===== config.mk =====
export PLATFORM = asap7
export DESIGN_NAME = debounce_array
export DESIGN_NICKNAME = d
export VERILOG_FILES = /design/src/rtl/debounce_pkg.sv /design/src/rtl/debounce_ch.sv /design/src/rtl/debounce_array.sv
export SDC_FILE = /design/constraint.sdc
export NUM_CORES = 1
export LEC_CHECK = 0
export ABC_AREA = 1
export CAP_MARGIN = 15
export CORE_MARGIN = 1
export CORE_UTILIZATION = 50
export CORNER = TC
export DETAILED_ROUTE_END_ITERATION = 10
export DONT_BUFFER_PORTS = 1
export PLACE_DENSITY_LB_ADDON = 0.1
export SETUP_SLACK_MARGIN = 5.0
export SLEW_MARGIN = 20
export SYNTH_ARGS = -nofsm -noshare
export SYNTH_HDL_FRONTEND = slang
export SYNTH_SLANG_ARGS = --single-unit

===== constraint.sdc =====
# times in ps, capacitances in fF
create_clock -name clk -period 340 [get_ports clk]
set_input_delay 17 -clock clk [delete_from_list [all_inputs] [get_ports clk]]
set_output_delay 17 -clock clk [all_outputs]
set_load 2 [all_outputs]

===== src/rtl/debounce_pkg.sv =====
// ============================================================================
// Module      : debounce_pkg
// Description : Shared state encoding and helpers for the debounce channels.
// Revision    : 1.0 - initial release
// ============================================================================
`default_nettype none

package debounce_pkg;

    localparam logic [1:0] ST_STABLE_LO = 2'b00;
    localparam logic [1:0] ST_PEND_HI   = 2'b01;
    localparam logic [1:0] ST_STABLE_HI = 2'b11;
    localparam logic [1:0] ST_PEND_LO   = 2'b10;

    localparam int MIN_DEB_CYCLES  = 2;
    localparam int MIN_SYNC_STAGES = 2;
    localparam int MAX_SYNC_STAGES = 4;

    typedef enum logic [1:0] {
        STABLE_LO = ST_STABLE_LO,
        PEND_HI   = ST_PEND_HI,
        STABLE_HI = ST_STABLE_HI,
        PEND_LO   = ST_PEND_LO
    } deb_state_e;

    // Resting state that corresponds to a given debounced level.
    function automatic deb_state_e idle_state(input logic level);
        return level ? STABLE_HI : STABLE_LO;
    endfunction

endpackage

`default_nettype wire


===== src/rtl/debounce_ch.sv =====
// ============================================================================
// Module      : debounce_ch
// Description : One channel: input synchroniser, debounce FSM and counter.
// Revision    : 1.0 - initial release
// ============================================================================
`default_nettype none

module debounce_ch
    import debounce_pkg::*;
#(
    parameter int   DEB_CYCLES  = 4,
    parameter int   SYNC_STAGES = 2,
    parameter logic INIT_VAL    = 1'b0
) (
    input  logic clk,
    input  logic rst,
    input  logic signal_i,
    output logic signal_o,
    output logic rise_o,
    output logic fall_o
);

    localparam int            CW      = $clog2(DEB_CYCLES);
    localparam logic [CW-1:0] CNT_MAX = CW'(DEB_CYCLES - 1);

    logic [SYNC_STAGES-1:0] sync_q;
    logic                   sample;

    deb_state_e    state_q;
    deb_state_e    state_n;
    logic [CW-1:0] cnt_q;
    logic [CW-1:0] cnt_n;
    logic          level_q;
    logic          level_n;
    logic          rise_q;
    logic          rise_n;
    logic          fall_q;
    logic          fall_n;

    always_ff @(posedge clk or posedge rst) begin
        if (rst) begin
            sync_q <= {SYNC_STAGES{INIT_VAL}};
        end else begin
            sync_q <= {sync_q[SYNC_STAGES-2:0], signal_i};
        end
    end

    assign sample = sync_q[SYNC_STAGES-1];

    always_ff @(posedge clk or posedge rst) begin
        if (rst) begin
            state_q <= idle_state(INIT_VAL);
            cnt_q   <= '0;
            level_q <= INIT_VAL;
            rise_q  <= 1'b0;
            fall_q  <= 1'b0;
        end else begin
            state_q <= state_n;
            cnt_q   <= cnt_n;
            level_q <= level_n;
            rise_q  <= rise_n;
            fall_q  <= fall_n;
        end
    end

    // The counter is only advanced while pending and is cleared on every
    // exit from a pending state, so it stops at CNT_MAX and never wraps.
    always_comb begin
        state_n = state_q;
        cnt_n   = cnt_q;
        level_n = level_q;
        rise_n  = 1'b0;
        fall_n  = 1'b0;
        case (state_q)
            STABLE_LO: begin
                if (sample) begin
                    state_n = PEND_HI;
                    cnt_n   = '0;
                end
            end
            PEND_HI: begin
                if (!sample) begin
                    state_n = STABLE_LO;
                    cnt_n   = '0;
                end else if (cnt_q == CNT_MAX) begin
                    state_n = STABLE_HI;
                    cnt_n   = '0;
                    level_n = 1'b1;
                    rise_n  = 1'b1;
                end else begin
                    cnt_n = cnt_q + CW'(1);
                end
            end
            STABLE_HI: begin
                if (!sample) begin
                    state_n = PEND_LO;
                    cnt_n   = '0;
                end
            end
            PEND_LO: begin
                if (sample) begin
                    state_n = STABLE_HI;
                    cnt_n   = '0;
                end else if (cnt_q == CNT_MAX) begin
                    state_n = STABLE_LO;
                    cnt_n   = '0;
                    level_n = 1'b0;
                    fall_n  = 1'b1;
                end else begin
                    cnt_n = cnt_q + CW'(1);
                end
            end
            default: begin
                state_n = idle_state(level_q);
                cnt_n   = '0;
            end
        endcase
    end

    assign signal_o = level_q;
    assign rise_o   = rise_q;
    assign fall_o   = fall_q;

endmodule

`default_nettype wire


===== src/rtl/debounce_array.sv =====
// ============================================================================
// Module      : debounce_array
// Description : N_CH independent debounced inputs with edge pulses.
// Revision    : 1.0 - initial release
// ============================================================================
`default_nettype none

module debounce_array
    import debounce_pkg::*;
#(
    parameter int              N_CH        = 4,
    parameter int              CLK_FREQ    = 100_000_000,
    parameter int              DEB_HZ      = 1000,
    parameter int              SYNC_STAGES = 2,
    parameter logic [N_CH-1:0] INIT_VAL    = {N_CH{1'b0}}
) (
    input  logic            clk,
    input  logic            rst,
    input  logic [N_CH-1:0] signal_i,
    output logic [N_CH-1:0] signal_o,
    output logic [N_CH-1:0] rise_o,
    output logic [N_CH-1:0] fall_o,
    output logic            any_edge_o
);

    localparam int DEB_CYCLES = CLK_FREQ / DEB_HZ;

    for (genvar i = 0; i < N_CH; i++) begin : g_ch
        debounce_ch #(
            .DEB_CYCLES  (DEB_CYCLES),
            .SYNC_STAGES (SYNC_STAGES),
            .INIT_VAL    (INIT_VAL[i])
        ) u_ch (
            .clk      (clk),
            .rst      (rst),
            .signal_i (signal_i[i]),
            .signal_o (signal_o[i]),
            .rise_o   (rise_o[i]),
            .fall_o   (fall_o[i])
        );
    end

    // Pulses are already registered per channel; this OR adds no latency.
    assign any_edge_o = |(rise_o | fall_o);

endmodule

`default_nettype wire


==> results.md, run 1 <==
* TritonCTS clock tree: built
* Synth cell types at 31
* Cell Area, Synth at 89.26 sq um
* Vias in the first global route at 5229
* First-pass GRT wire length at 2434 microns
* Register area at 36.39 sq um
* Clk slew on worst S/H paths at 33 ps
* Fillers at 945
* R2R depth at 6
* Worst slew pin tran at 226.7 ps
* Die Y at 15.36 microns
* Number of max-cap violations at 0
* Synth cell count leaders: DFFASRHQNx1 (96), INVx1 (96), NOR2x1 (82), NAND2x1 (73), OAI21x1 (42)
* Critical path cell sequence: NOR2x1 > NAND2x2 > NOR3x1 > AOI21x1 > INVx4 > OAI22x1
* Leading area contributor after synthesis: DFFASRHQNx1
* Worst path max stage delay at 74 ps
* Area of the multi-input gates at 46.23 sq um
* Leak at 66.14 nW
* CTS sink count at 96
* Cell internal pwr at 315.0 uW
* Register area share after synthesis at 40.77%
* DRT Pass-1 Iters at 4
* Post-CTS setup buffers at 0
* M3 routed WL at 718 microns
* Routability cong. at 0.5708
* Crit path kind: reg -> reg
* Data required, critical path at 387 ps
* Largest net degree at the start of global routing at 53
* Final Setup Violations at 0
* P&R area growth vs syn at 11.06%
* Arrival time at the worst endpoint at 343 ps
* CP endpoint: g_ch[2].u_ch.cnt_q[10]
* Power share of the combinational group at 19.2%
* Launching point of the worst reg2reg path: g_ch[2].u_ch.cnt_q[0]
* Post-Route WL at 1433 microns
* TNS Setup at 0 ps
* WL per Instance at 1.645 microns
* Sw Share at 40.04%
* Critical Path Sink Type: register
* Fin Clk Skew at 6.606 ps
* Crit-path max FO at 10
* Antenna viol nets, final at 0
* Most used DFF post-synth: DFFASRHQNx1
* Row Count at 49
* Hold crit path type: in -> async
* Clk buf depth at 2
* Outcome: finished clean
* Clock latency on the worst-skew pair at 69 ps
* RSZ-0062 raised after global routing: false
* Design Area, Final at 99.13 sq um
* DP HPWL at 1082 microns
* M4 wire len at 77 microns
* Core area at 175.7 sq um
* CTS buffer count at 9
* Detailed Route Iter0 Violations at 126
* FF-to-FF End: g_ch[2].u_ch.cnt_q[10]
* PortBufs at 0
* Slowest cell on the critical path: DFFASRHQNx1
* Die ar. at 236.0 sq um
* Pwr per Cell Area at 5301 mW/mm^2
* I/O pin count at 19
* Overall Global Routing Usage at 7.962%
* Synth Warn # at 1
* Syn_area_per_cell at 0.1367 sq um
* Synth area leaders: DFFASRHQNx1 (41%), NOR2x1 (8.0%), NAND2x1 (7.2%)
* DRT M2 WL at 607 microns
* Slew headroom at 29.15%
* Clk pwr share at 35.8%
* Root Buffer: BUFx4
* Non-Filler Instances at 871
* Final Hold Violating Endpoints at 0
* Vias per cell at 6.358
* Max Slew Vio Count at 0
* Starting Density at 50.79%
* Fmax at 3.380 GHz
* H-tree lvl count at 3
* Share of layout cells above drive strength 1 at 18.50%
* Cells after Synth at 653
* Cell Area, Placed at 95.34 sq um
* Reg power frac at 45.0%
* Number of diodes at 0
* Highest metal used: M5
* Post-synth top area share at 40.77%
* Min Tclk post-route at 295.9 ps
* VDD IR max at 1.977 mV
* Die X at 15.36 microns
* GR Overflow Total at 0
* Via count at 5538
* DRC Markers at 0
* Synth async-reset ratio at 100.0%
* Critical path origin: g_ch[2].u_ch.cnt_q[0]
* Switching Power at 210.4 uW
* Synth Register Bits at 96
* Final Cycle Share at 87.03%
* Final net count at 774
* Crit path launch type: register
* Reg2Reg Setup Slack at 44 ps
* Post-placement cell count at 831
cells in the final DEF (no fill, tap or decap), types with 2 or more instances in the layout:
cell         synthesis  routed
AND2x2              34      34
AND3x1              28      28
AND4x1              17      17
AO21x1              11      11
AO22x1               6       6
AOI21x1             19      19
BUFx2               18      25
BUFx3                6       9
BUFx4                0       9
DFFASRHQNx1         96      96
INVx1               96      95
INVx2                6       6
INVx3                0       2
INVx4                1       2
NAND2x1             73      73
NAND2x2              3       3
NAND3x1             16      16
NOR2x1              82      82
NOR2x2               2       2
NOR3x1              18      18
OA21x2               8       8
OAI21x1             42      42
OAI22x1             17      17
OR2x2                2       2
OR3x1               10      10
OR4x1                3       3
TIEHIx1              1      96
XNOR2x2              7       7
XOR2x2              27      27
state kept, by name, indices dropped and copies added, names as in the netlist:
register,flops
g_ch.u_ch.cnt_q,68
g_ch.u_ch.state_q,8
g_ch.u_ch.sync_q,8
g_ch.u_ch.fall_o,4
g_ch.u_ch.rise_o,4
g_ch.u_ch.signal_o,4
area by class of cell:
type                            count  share of cell area, %
Clock buffer                       10                  1.000
Clock inverter                      6                  1.059
Inverter                          103                  4.707
Multi-Input combinational cell    428                  46.64
Sequential cell                    96                  36.71
Tap cell                           98                  2.883
Tie cell                           96                  4.236
Timing Repair Buffer               34                  2.765
worst min path at each step:
stage	startpoint	end	slack, ps
final	rst	g_ch[1].u_ch.cnt_q[14]	3
after CTS	rst	g_ch[1].u_ch.cnt_q[14]	3
after global placement	signal_i[1]	g_ch[1].u_ch.sync_q[0]	7
after floorplan	signal_i[0]	g_ch[0].u_ch.sync_q[0]	7
after global routing	rst	g_ch[1].u_ch.cnt_q[14]	2
after detailed placement	signal_i[2]	g_ch[2].u_ch.sync_q[0]	7
kinds of logic (layout without fill, tap and decap cells):
kind of cell / after synthesis / in the layout / synth area share, %
compound gates: 103 / 103 / 13.62
xor+xnor: 34 / 34 / 6.109
fa+ha+maj: 1 / 1 / 0.1470
buf+inv: 128 / 153 / 7.383
flops: 96 / 96 / 40.77
other cells: 1 / 96 / 0.04900
simple gates: 290 / 290 / 31.92
per-stage QoR:
| step | hold slack [ps] | power [mW] | util (%) | worst slack, ps |
|---|---|---|---|---|
| 2_1_floorplan | 6.624 | 0.3303 | - | 64.70 |
| 3_3_place_gp | 6.676 | 0.3389 | 54.25 | 51.21 |
| 3_5_place_dp | 6.663 | 0.3403 | 54.25 | 46.10 |
| 4_1_cts | 3.104 | 0.5317 | 56.40 | 44.81 |
| 5_1_grt | 1.954 | 0.5485 | 56.40 | 29.91 |
| 6_report | 2.910 | 0.5254 | 56.40 | 44.10 |
power groups by stage:
| stage | clock network, mW | logic (mW) | registers (mW) |
|---|---|---|---|
| after floorplan | 0 | 0.0877 | 0.243 |
| after global placement | 0 | 0.0955 | 0.243 |
| after detailed placement | 0 | 0.0964 | 0.244 |
| after CTS | 0.194 | 0.101 | 0.237 |
| after global routing | 0.204 | 0.107 | 0.237 |
| final | 0.188 | 0.101 | 0.237 |
what timing repair did:
| action | CTS | global route |
|---|---|---|
| resized for setup | 0 | 0 |
| hold endpoints to repair | 56 | 0 |
| hold buffers | 24 | 0 |
per-layer routing:
metal	vias to the layer above	GRT usage, %
M7	-	0
M6	0	0
M5	0	2.090
M4	23	1.653
M3	180	15.96
M2	3126	19.23
M1	2209	-
worst max-delay path, delay by kind of cell (launching register included):
family                 cells  cell delay, ps
flip-flops                 1              74
AO/OA/AOI/OAI              2              70
buffers and inverters      1              31
AND/OR/NAND/NOR            3              94
Note: power is estimated with default switching activity, not from simulation.
==> run 2: changes to the inputs <==
--- a/config.mk
+++ b/config.mk
@@ -5,14 +5,13 @@
 export SDC_FILE = /design/constraint.sdc
 export NUM_CORES = 1
 export LEC_CHECK = 0
-export ABC_AREA = 1
 export CAP_MARGIN = 15
 export CORE_MARGIN = 1
 export CORE_UTILIZATION = 50
 export CORNER = TC
 export DETAILED_ROUTE_END_ITERATION = 10
 export DONT_BUFFER_PORTS = 1
-export PLACE_DENSITY_LB_ADDON = 0.1
+export PLACE_DENSITY = 0.68
 export SETUP_SLACK_MARGIN = 5.0
 export SLEW_MARGIN = 20
 export SYNTH_ARGS = -nofsm -noshare
==> results.md, run 2 <==
* Outcome: finished with violations
* Failing checks: hold timing
* Post-synthesis adder-cell area fraction at 0% (-0.15 points)
* Synth Register Bits at 96 (unchanged)
* Core area at 141.8 sq um (-19%)
* Synth async-reset ratio at 100.0% (unchanged)
* Antenna viol nets, final at 0 (unchanged)
* Synth Warn # at 1 (unchanged)
* TNS Setup at 0 ps (unchanged)
* Synth cell count leaders: DFFASRHQNx1 (96), INVx1 (48), AND3x1 (41), AND2x2 (33), OR3x1 (31)
* Slew headroom at 56.06% (+27 points)
* Row Count at 44 (-10%)
* Vias in the first global route at 4280 (-18%)
* Non-Filler Instances at 679 (-22%)
* Largest net degree at the start of global routing at 65 (+23%)
* Synth area leaders: DFFASRHQNx1 (51%), AND3x1 (5.0%), OAI21x1 (4.7%)
* Commonest cells after routing, fill and taps aside: DFFASRHQNx1 (96), TIEHIx1 (96), INVx1 (47)
* Final net count at 593 (-23%)
* Detailed Route Iter0 Violations at 60 (-52%)
* Pwr per Cell Area at 5617 mW/mm^2 (+6.0%)
* RSZ-0062 raised after global routing: false
* Crit-path max FO at 8 (-2)
* Compound-Gate Fraction of Synth Area at 10.67% (-3.0 points)
* Final Setup Violations at 0 (unchanged)
* Syn_area_per_cell at 0.1530 sq um (+12%)
* Die X at 13.98 microns (-9.0%)
* Worst slew pin tran at 140.6 ps (-86.12 ps)
* Data required, critical path at 388 ps (+2 ps)
* Die ar. at 195.4 sq um (-17%)
* Cells after Synth at 469 (-28%)
* Clk buf depth at 2 (unchanged)
* Synth cell types at 33 (+6.5%)
* PortBufs at 0 (unchanged)
* Critical path cell sequence: OR5x1 > OR4x1 > OR4x1 > OAI21x1 > AND3x1
* Fmax at 3.079 GHz (-8.9%)
* CTS sink count at 96 (unchanged)
* DP HPWL at 770.9 microns (-29%)
* Leading area contributor after synthesis: DFFASRHQNx1
* I/O pin count at 19 (unchanged)
* Via count at 4462 (-19%)
* Largest regs: g_ch.u_ch.cnt_q: 68 flops, g_ch.u_ch.state_q: 8 flops, g_ch.u_ch.sync_q: 8 flops
* Clk slew on worst S/H paths at 26 ps (-7 ps)
* DRC Markers at 0 (unchanged)
* Worst path max stage delay at 77 ps (+3 ps)
* Most used DFF post-synth: DFFASRHQNx1
* Biggest register: g_ch.u_ch.cnt_q
* H-tree lvl count at 3 (unchanged)
* Top-count cell post-synth: DFFASRHQNx1
* Final Cycle Share at 95.52% (+8.5 points)
* Min Tclk post-route at 324.8 ps (+28.87 ps)
* Cell Area, Synth at 71.75 sq um (-20%)
* Most frequent CP cell: OR4x1
* Main combinational cell family by area after synthesis: simple AND/OR/NAND/NOR gates
* CTS resizes at 0 (unchanged)
* Critical Path Sink Type: register
* First-pass GRT wire length at 1870 microns (-23%)
* Arrival time at the worst endpoint at 373 ps (+30 ps)
* Fin util at 57.50% (+1.1 points)
* Die Y at 13.98 microns (-9.0%)
* Final hold slack at -3.688 ps (-6.597 ps)
* Hold crit path type: in -> async
* DRT Pass-1 Iters at 3 (-1)
* WL per Instance at 1.622 microns (-1.4%)
* Slowest cell on the critical path: DFFASRHQNx1
* TritonCTS clock tree: built
* R2R depth at 5 (-1)
* Post-synth top area share at 50.72% (+10 points)
* Clock latency on the worst-skew pair at 66 ps (-3 ps)
* Fin Clk Skew at 4.977 ps (-1.629 ps)
* CTS buffer count at 9 (unchanged)
* Final Hold Violating Endpoints at 3 (+3)
* Number of diodes at 0 (unchanged)
* Simple-Gate Fraction of Synth Area at 26.46% (-5.5 points)
* Overall Global Routing Usage at 7.249% (-0.71 points)
* Post-placement cell count at 641 (-23%)
* Routability cong. at 0.5306 (-7.0%)
* Number of max-cap violations at 0 (unchanged)
* Vias per cell at 6.571 (+3.4%)
* Leak at 55.29 nW (-16%)
* Crit path launch type: register
* Root Buffer: BUFx4
* Share of layout cells above drive strength 1 at 24.03% (+5.5 points)
* Crit path kind: reg -> reg
* GR Overflow Total at 0 (unchanged)
* Post-Route WL at 1101 microns (-23%)
* Max Slew Vio Count at 0 (unchanged)
* P&R area growth vs syn at 13.62%
* Starting Density at 50.61% (-0.18 points)
* Register area share after synthesis at 50.72% (+10 points)
* Xor/xnor share of the synthesized area at 5.832% (-0.28 points)
* VDD IR max at 1.913 mV (-3.2%)
* Max reg flops at 68 (unchanged)
-- run 2: path summary, 6_finish.rpt --
check,to,slack [ps],from
setup / recovery,g_ch[3].u_ch.cnt_q[15],15,g_ch[3].u_ch.cnt_q[1]
hold / removal,g_ch[2].u_ch.cnt_q[3],-4,rst
setup reg to reg,g_ch[3].u_ch.cnt_q[15],15,g_ch[3].u_ch.cnt_q[1]
hold reg to reg,g_ch[3].u_ch.sync_q[1],45,g_ch[3].u_ch.sync_q[0]
max in group asynchronous,g_ch[0].u_ch.cnt_q[1],287,rst
min in group clk,g_ch[0].u_ch.sync_q[0],15,signal_i[0]
-- run 2: routing by layer --
layer | up-vias | part of all wire (%) | track usage (%) | routed length, microns
M1 | 1726 | - | - | -
M2 | 2542 | 38 | 15.88 | 413
M3 | 178 | 54 | 15.30 | 593
M4 | 16 | 6.9 | 1.838 | 76
M5 | 0 | 1.6 | 2.239 | 18
M6 | 0 | 0 | 0 | 0
M7 | - | 0 | 0 | 0
-- run 2: cell families after synthesis --
group,after synthesis
AND/OR/NAND/NOR,200
buffers and inverters,79
XOR/XNOR,26
other,1
AO/OA/AOI/OAI,67
flip-flops,96
-- run 2: stage by stage --
stage / area (sq um) / total power, mW / worst slack [ps]
floorplan: 75.90 / 0.2454 / 25.43
global placement: 77.92 / 0.2505 / 27.97
detailed placement: 77.92 / 0.2509 / 19.28
CTS: 81.52 / 0.4606 / 16.39
global route: 81.52 / 0.4747 / 8.076
finish: 81.52 / 0.4579 / 15.24
-- run 2: layout make-up --
type                       instances  area [sq um]
multi-input combinational        293         30.82
clock inverter                     1       0.07290
sequential                        96         36.39
timing repair buffer              43         3.485
inverter                          48         2.129
tie                               96         4.199
tap                               88         2.566
fill                             734         60.26
clock buffer                      14         1.852
-- run 2: repair_timing --
item / CTS / global route
setup buffers: 0 / 0
hold endpoints to repair: 36 / 0
hold buffers: 23 / 0
-- run 2: power breakdown --
| group | switching (mW) | internal (mW) |
|---|---|---|
| Combinational | 0.0303 | 0.0159 |
| Sequential | 0.00532 | 0.198 |
| Clock | 0.106 | 0.103 |
-- run 2: worst max-delay path, delay by kind of cell (launching register included) --
| family | cells | cell delay, ps |
|---|---|---|
| and+or+nand+nor | 4 | 213 |
| DFF | 1 | 77 |
| AOI/OAI and AO/OA | 1 | 15 |
==> run 3: changes to the inputs <==
--- a/config.mk
+++ b/config.mk
@@ -5,6 +5,7 @@
 export SDC_FILE = /design/constraint.sdc
 export NUM_CORES = 1
 export LEC_CHECK = 0
+export ABC_AREA = 1
 export CAP_MARGIN = 15
 export CORE_MARGIN = 1
 export CORE_UTILIZATION = 50
@@ -12,6 +13,7 @@
 export DETAILED_ROUTE_END_ITERATION = 10
 export DONT_BUFFER_PORTS = 1
 export PLACE_DENSITY = 0.68
+export REMOVE_ABC_BUFFERS = 1
 export SETUP_SLACK_MARGIN = 5.0
 export SLEW_MARGIN = 20
 export SYNTH_ARGS = -nofsm -noshare
==> constraint.sdc (replaced) <==
# times in ps, capacitances in fF
create_clock -name clk -period 340 [get_ports clk]
set_input_delay 102 -clock clk [delete_from_list [all_inputs] [get_ports clk]]
set_output_delay 102 -clock clk [all_outputs]
set_load 2 [all_outputs]
==> results.md, run 3 (same netlist as run 1, synthesis figures left out) <==
* H-tree lvl count at 3 (unchanged)
* Outcome: finished with violations
* Die X at 15.36 microns (+9.9%)
* Slowest cell on the critical path: DFFASRHQNx1
* Starting Density at 50.79% (+0.18 points)
* Routability cong. at 0.5669 (+6.8%)
* Share of layout cells above drive strength 1 at 15.93% (-8.1 points)
* Die ar. at 236.0 sq um (+21%)
* Number of diodes at 0 (unchanged)
* Arrival time at the worst endpoint at 240 ps (-133 ps)
* Hold crit path type: in -> reg
* DRT Pass-1 Iters at 3 (unchanged)
* Detailed Route Iter0 Violations at 142 (+140%)
* TNS Setup at -1.650 ps (-1.650 ps)
* TritonCTS clock tree: built
* Final Setup Violations at 1 (+1)
* Largest net degree at the start of global routing at 42 (-35%)
* Overall Global Routing Usage at 7.889% (+0.64 points)
* Post-Route WL at 1440 microns (+31%)
* Post-placement cell count at 830 (+29%)
* Crit path kind: reg -> out
* WL per Instance at 1.704 microns (+5.1%)
* Root Buffer: BUFx4
* Final net count at 749 (+26%)
* Max Slew Vio Count at 0 (unchanged)
* Non-Filler Instances at 845 (+24%)
* PortBufs at 0 (unchanged)
* CTS sink count at 96 (unchanged)
* Min Tclk post-route at 341.7 ps (+16.89 ps)
* Post-CTS setup buffers at 0 (unchanged)
* Slew headroom at 61.40% (+5.3 points)
* Data required, critical path at 238 ps (-150 ps)
* Worst path max stage delay at 63 ps (-15 ps)
* Vias per cell at 6.534 (-0.57%)
* Crit path launch type: register
* DP HPWL at 1101 microns (+43%)
* Fmax at 2.927 GHz (-4.9%)
* Final Cycle Share at 100.5% (+5.0 points)
* Fin util at 55.01% (-2.5 points)
* Largest regs: g_ch.u_ch.cnt_q: 68 flops, g_ch.u_ch.state_q: 8 flops, g_ch.u_ch.sync_q: 8 flops
* Vias in the first global route at 5234 (+22%)
* I/O pin count at 19 (unchanged)
* Biggest register: g_ch.u_ch.cnt_q
* Clock latency on the worst-skew pair at 67 ps (about the same)
* Commonest cells after routing, fill and taps aside: DFFASRHQNx1 (96), TIEHIx1 (96), INVx1 (93)
* Pwr per Cell Area at 5226 mW/mm^2 (-7.0%)
* Leak at 64.08 nW (+16%)
* DRC Markers at 0 (unchanged)
* Worst slew pin tran at 123.5 ps (-17.09 ps)
* First-pass GRT wire length at 2429 microns (+30%)
* Fin worst setup slack at -1.650 ps (-16.89 ps)
* Max reg flops at 68 (unchanged)
* Clk buf depth at 2 (unchanged)
* Fin Clk Skew at 5.474 ps (+0.4971 ps)
* Critical Path Sink Type: output port
* Number of max-cap violations at 0 (unchanged)
* GR Overflow Total at 0 (unchanged)
* P&R area growth vs syn at 8.314%
* Crit-path max FO at 2 (-6)
* Row Count at 49 (+11%)
* Pwr Total at 505.2 uW (+10%)
* Critical path cell sequence: INVx2 > OR4x1 > OR5x1
* Final Hold Violating Endpoints at 0 (-3)
* Clk slew on worst S/H paths at 29 ps (+3 ps)
* VDD IR max at 2.000 mV (+4.5%)
* Die Y at 15.36 microns (+9.9%)
* RSZ-0062 raised after global routing: true
* Failing checks: setup timing
* Core area at 175.7 sq um (+24%)
* Via count at 5521 (+24%)
* Antenna viol nets, final at 0 (unchanged)
* CTS buffer count at 9 (unchanged)
==> run 3: cell types whose count changed in the layout (fill, tap and decap cells not counted), sizes merged, moves of 15 or more <==
| cell | before | now |
|---|---|---|
| AOI21 | 4 | 19 |
| NAND3 | 1 | 16 |
| OR4 | 21 | 3 |
| OR3 | 31 | 10 |
| OAI22 | 1 | 17 |
| BUF | 57 | 19 |
| INV | 49 | 108 |
| NAND2 | 18 | 76 |
| NOR2 | 8 | 84 |
==> run 3: layer usage <==
layer  vias to the layer above  wire, microns  GRT usage (%)  part of all wire, %
M1                        2158              -              -                    -
M2                        3126            576          18.41                   40
M3                         212            749          16.44                   52
M4                          25             89          1.806                  6.2
M5                           0             25          1.736                  1.7
M6                           0              0              0                    0
M7                           -              0              0                    0
==> run 3: timing repair <==
| action | 4_1_cts | 5_1_grt |
|---|---|---|
| resized for setup | 2 | 0 |
| setup endpoints to repair | 1 | 1 |
| hold buffers | 0 | 0 |
| pin swaps | 2 | 0 |
==> run 3: cell type report <==
type / count / area (sq um)
inverters: 103 / 4.695
tie cells: 96 / 4.199
fillers: 926 / 79.07
clock inverters: 5 / 0.4082
repair buffers: 9 / 0.9040
flip-flops and latches: 96 / 36.39
multi-input cells: 428 / 46.23
clock buffers: 10 / 0.9914
well taps: 98 / 2.858
==> run 3: critical path: cells and delay by family (launching register included) <==
family | cells | cell delay (ps)
flops | 1 | 63
buf+inv | 1 | 14
simple gates | 2 | 95
==> run 3: report_power, final <==
| part | leakage [nW] | internal (mW) | total, mW | switching [mW] |
|---|---|---|---|---|
| Sequential | 14.1 | 0.219 | 0.237 | 0.0184 |
| Clock | 1.60 | 0.0575 | 0.171 | 0.113 |
| Combinational | 48.4 | 0.0303 | 0.0971 | 0.0667 |
| Total | 64.1 | 0.307 | 0.505 | 0.199 |
==> run 3: worst paths after layout <==
check | startpoint | slack, ps | end | depth (start not counted)
hold reg to reg | g_ch[2].u_ch.sync_q[0] | 43 | g_ch[2].u_ch.sync_q[1] | 1
setup reg to reg | g_ch[2].u_ch.cnt_q[0] | 41 | g_ch[2].u_ch.cnt_q[13] | 6
min in group asynchronous | rst | 38 | g_ch[2].u_ch.rise_o | 1
setup / recovery | g_ch[2].u_ch.rise_o | -2 | any_edge_o | 3
hold / removal | signal_i[2] | 15 | g_ch[2].u_ch.sync_q[0] | 0
max in group asynchronous | rst | 209 | g_ch[3].u_ch.cnt_q[14] | 2
==> run 3: through the flow <==
stage          hold WS, ps  area [sq um]  worst slack [ps]
4_1_cts              12.64         96.68            -4.942
5_1_grt              7.906         96.68            -12.36
3_3_place_gp         47.25         95.25             46.61
3_5_place_dp         47.85         95.25             43.12
2_1_floorplan        46.63         91.46            -16.03
6_report             15.33         96.68            -1.650
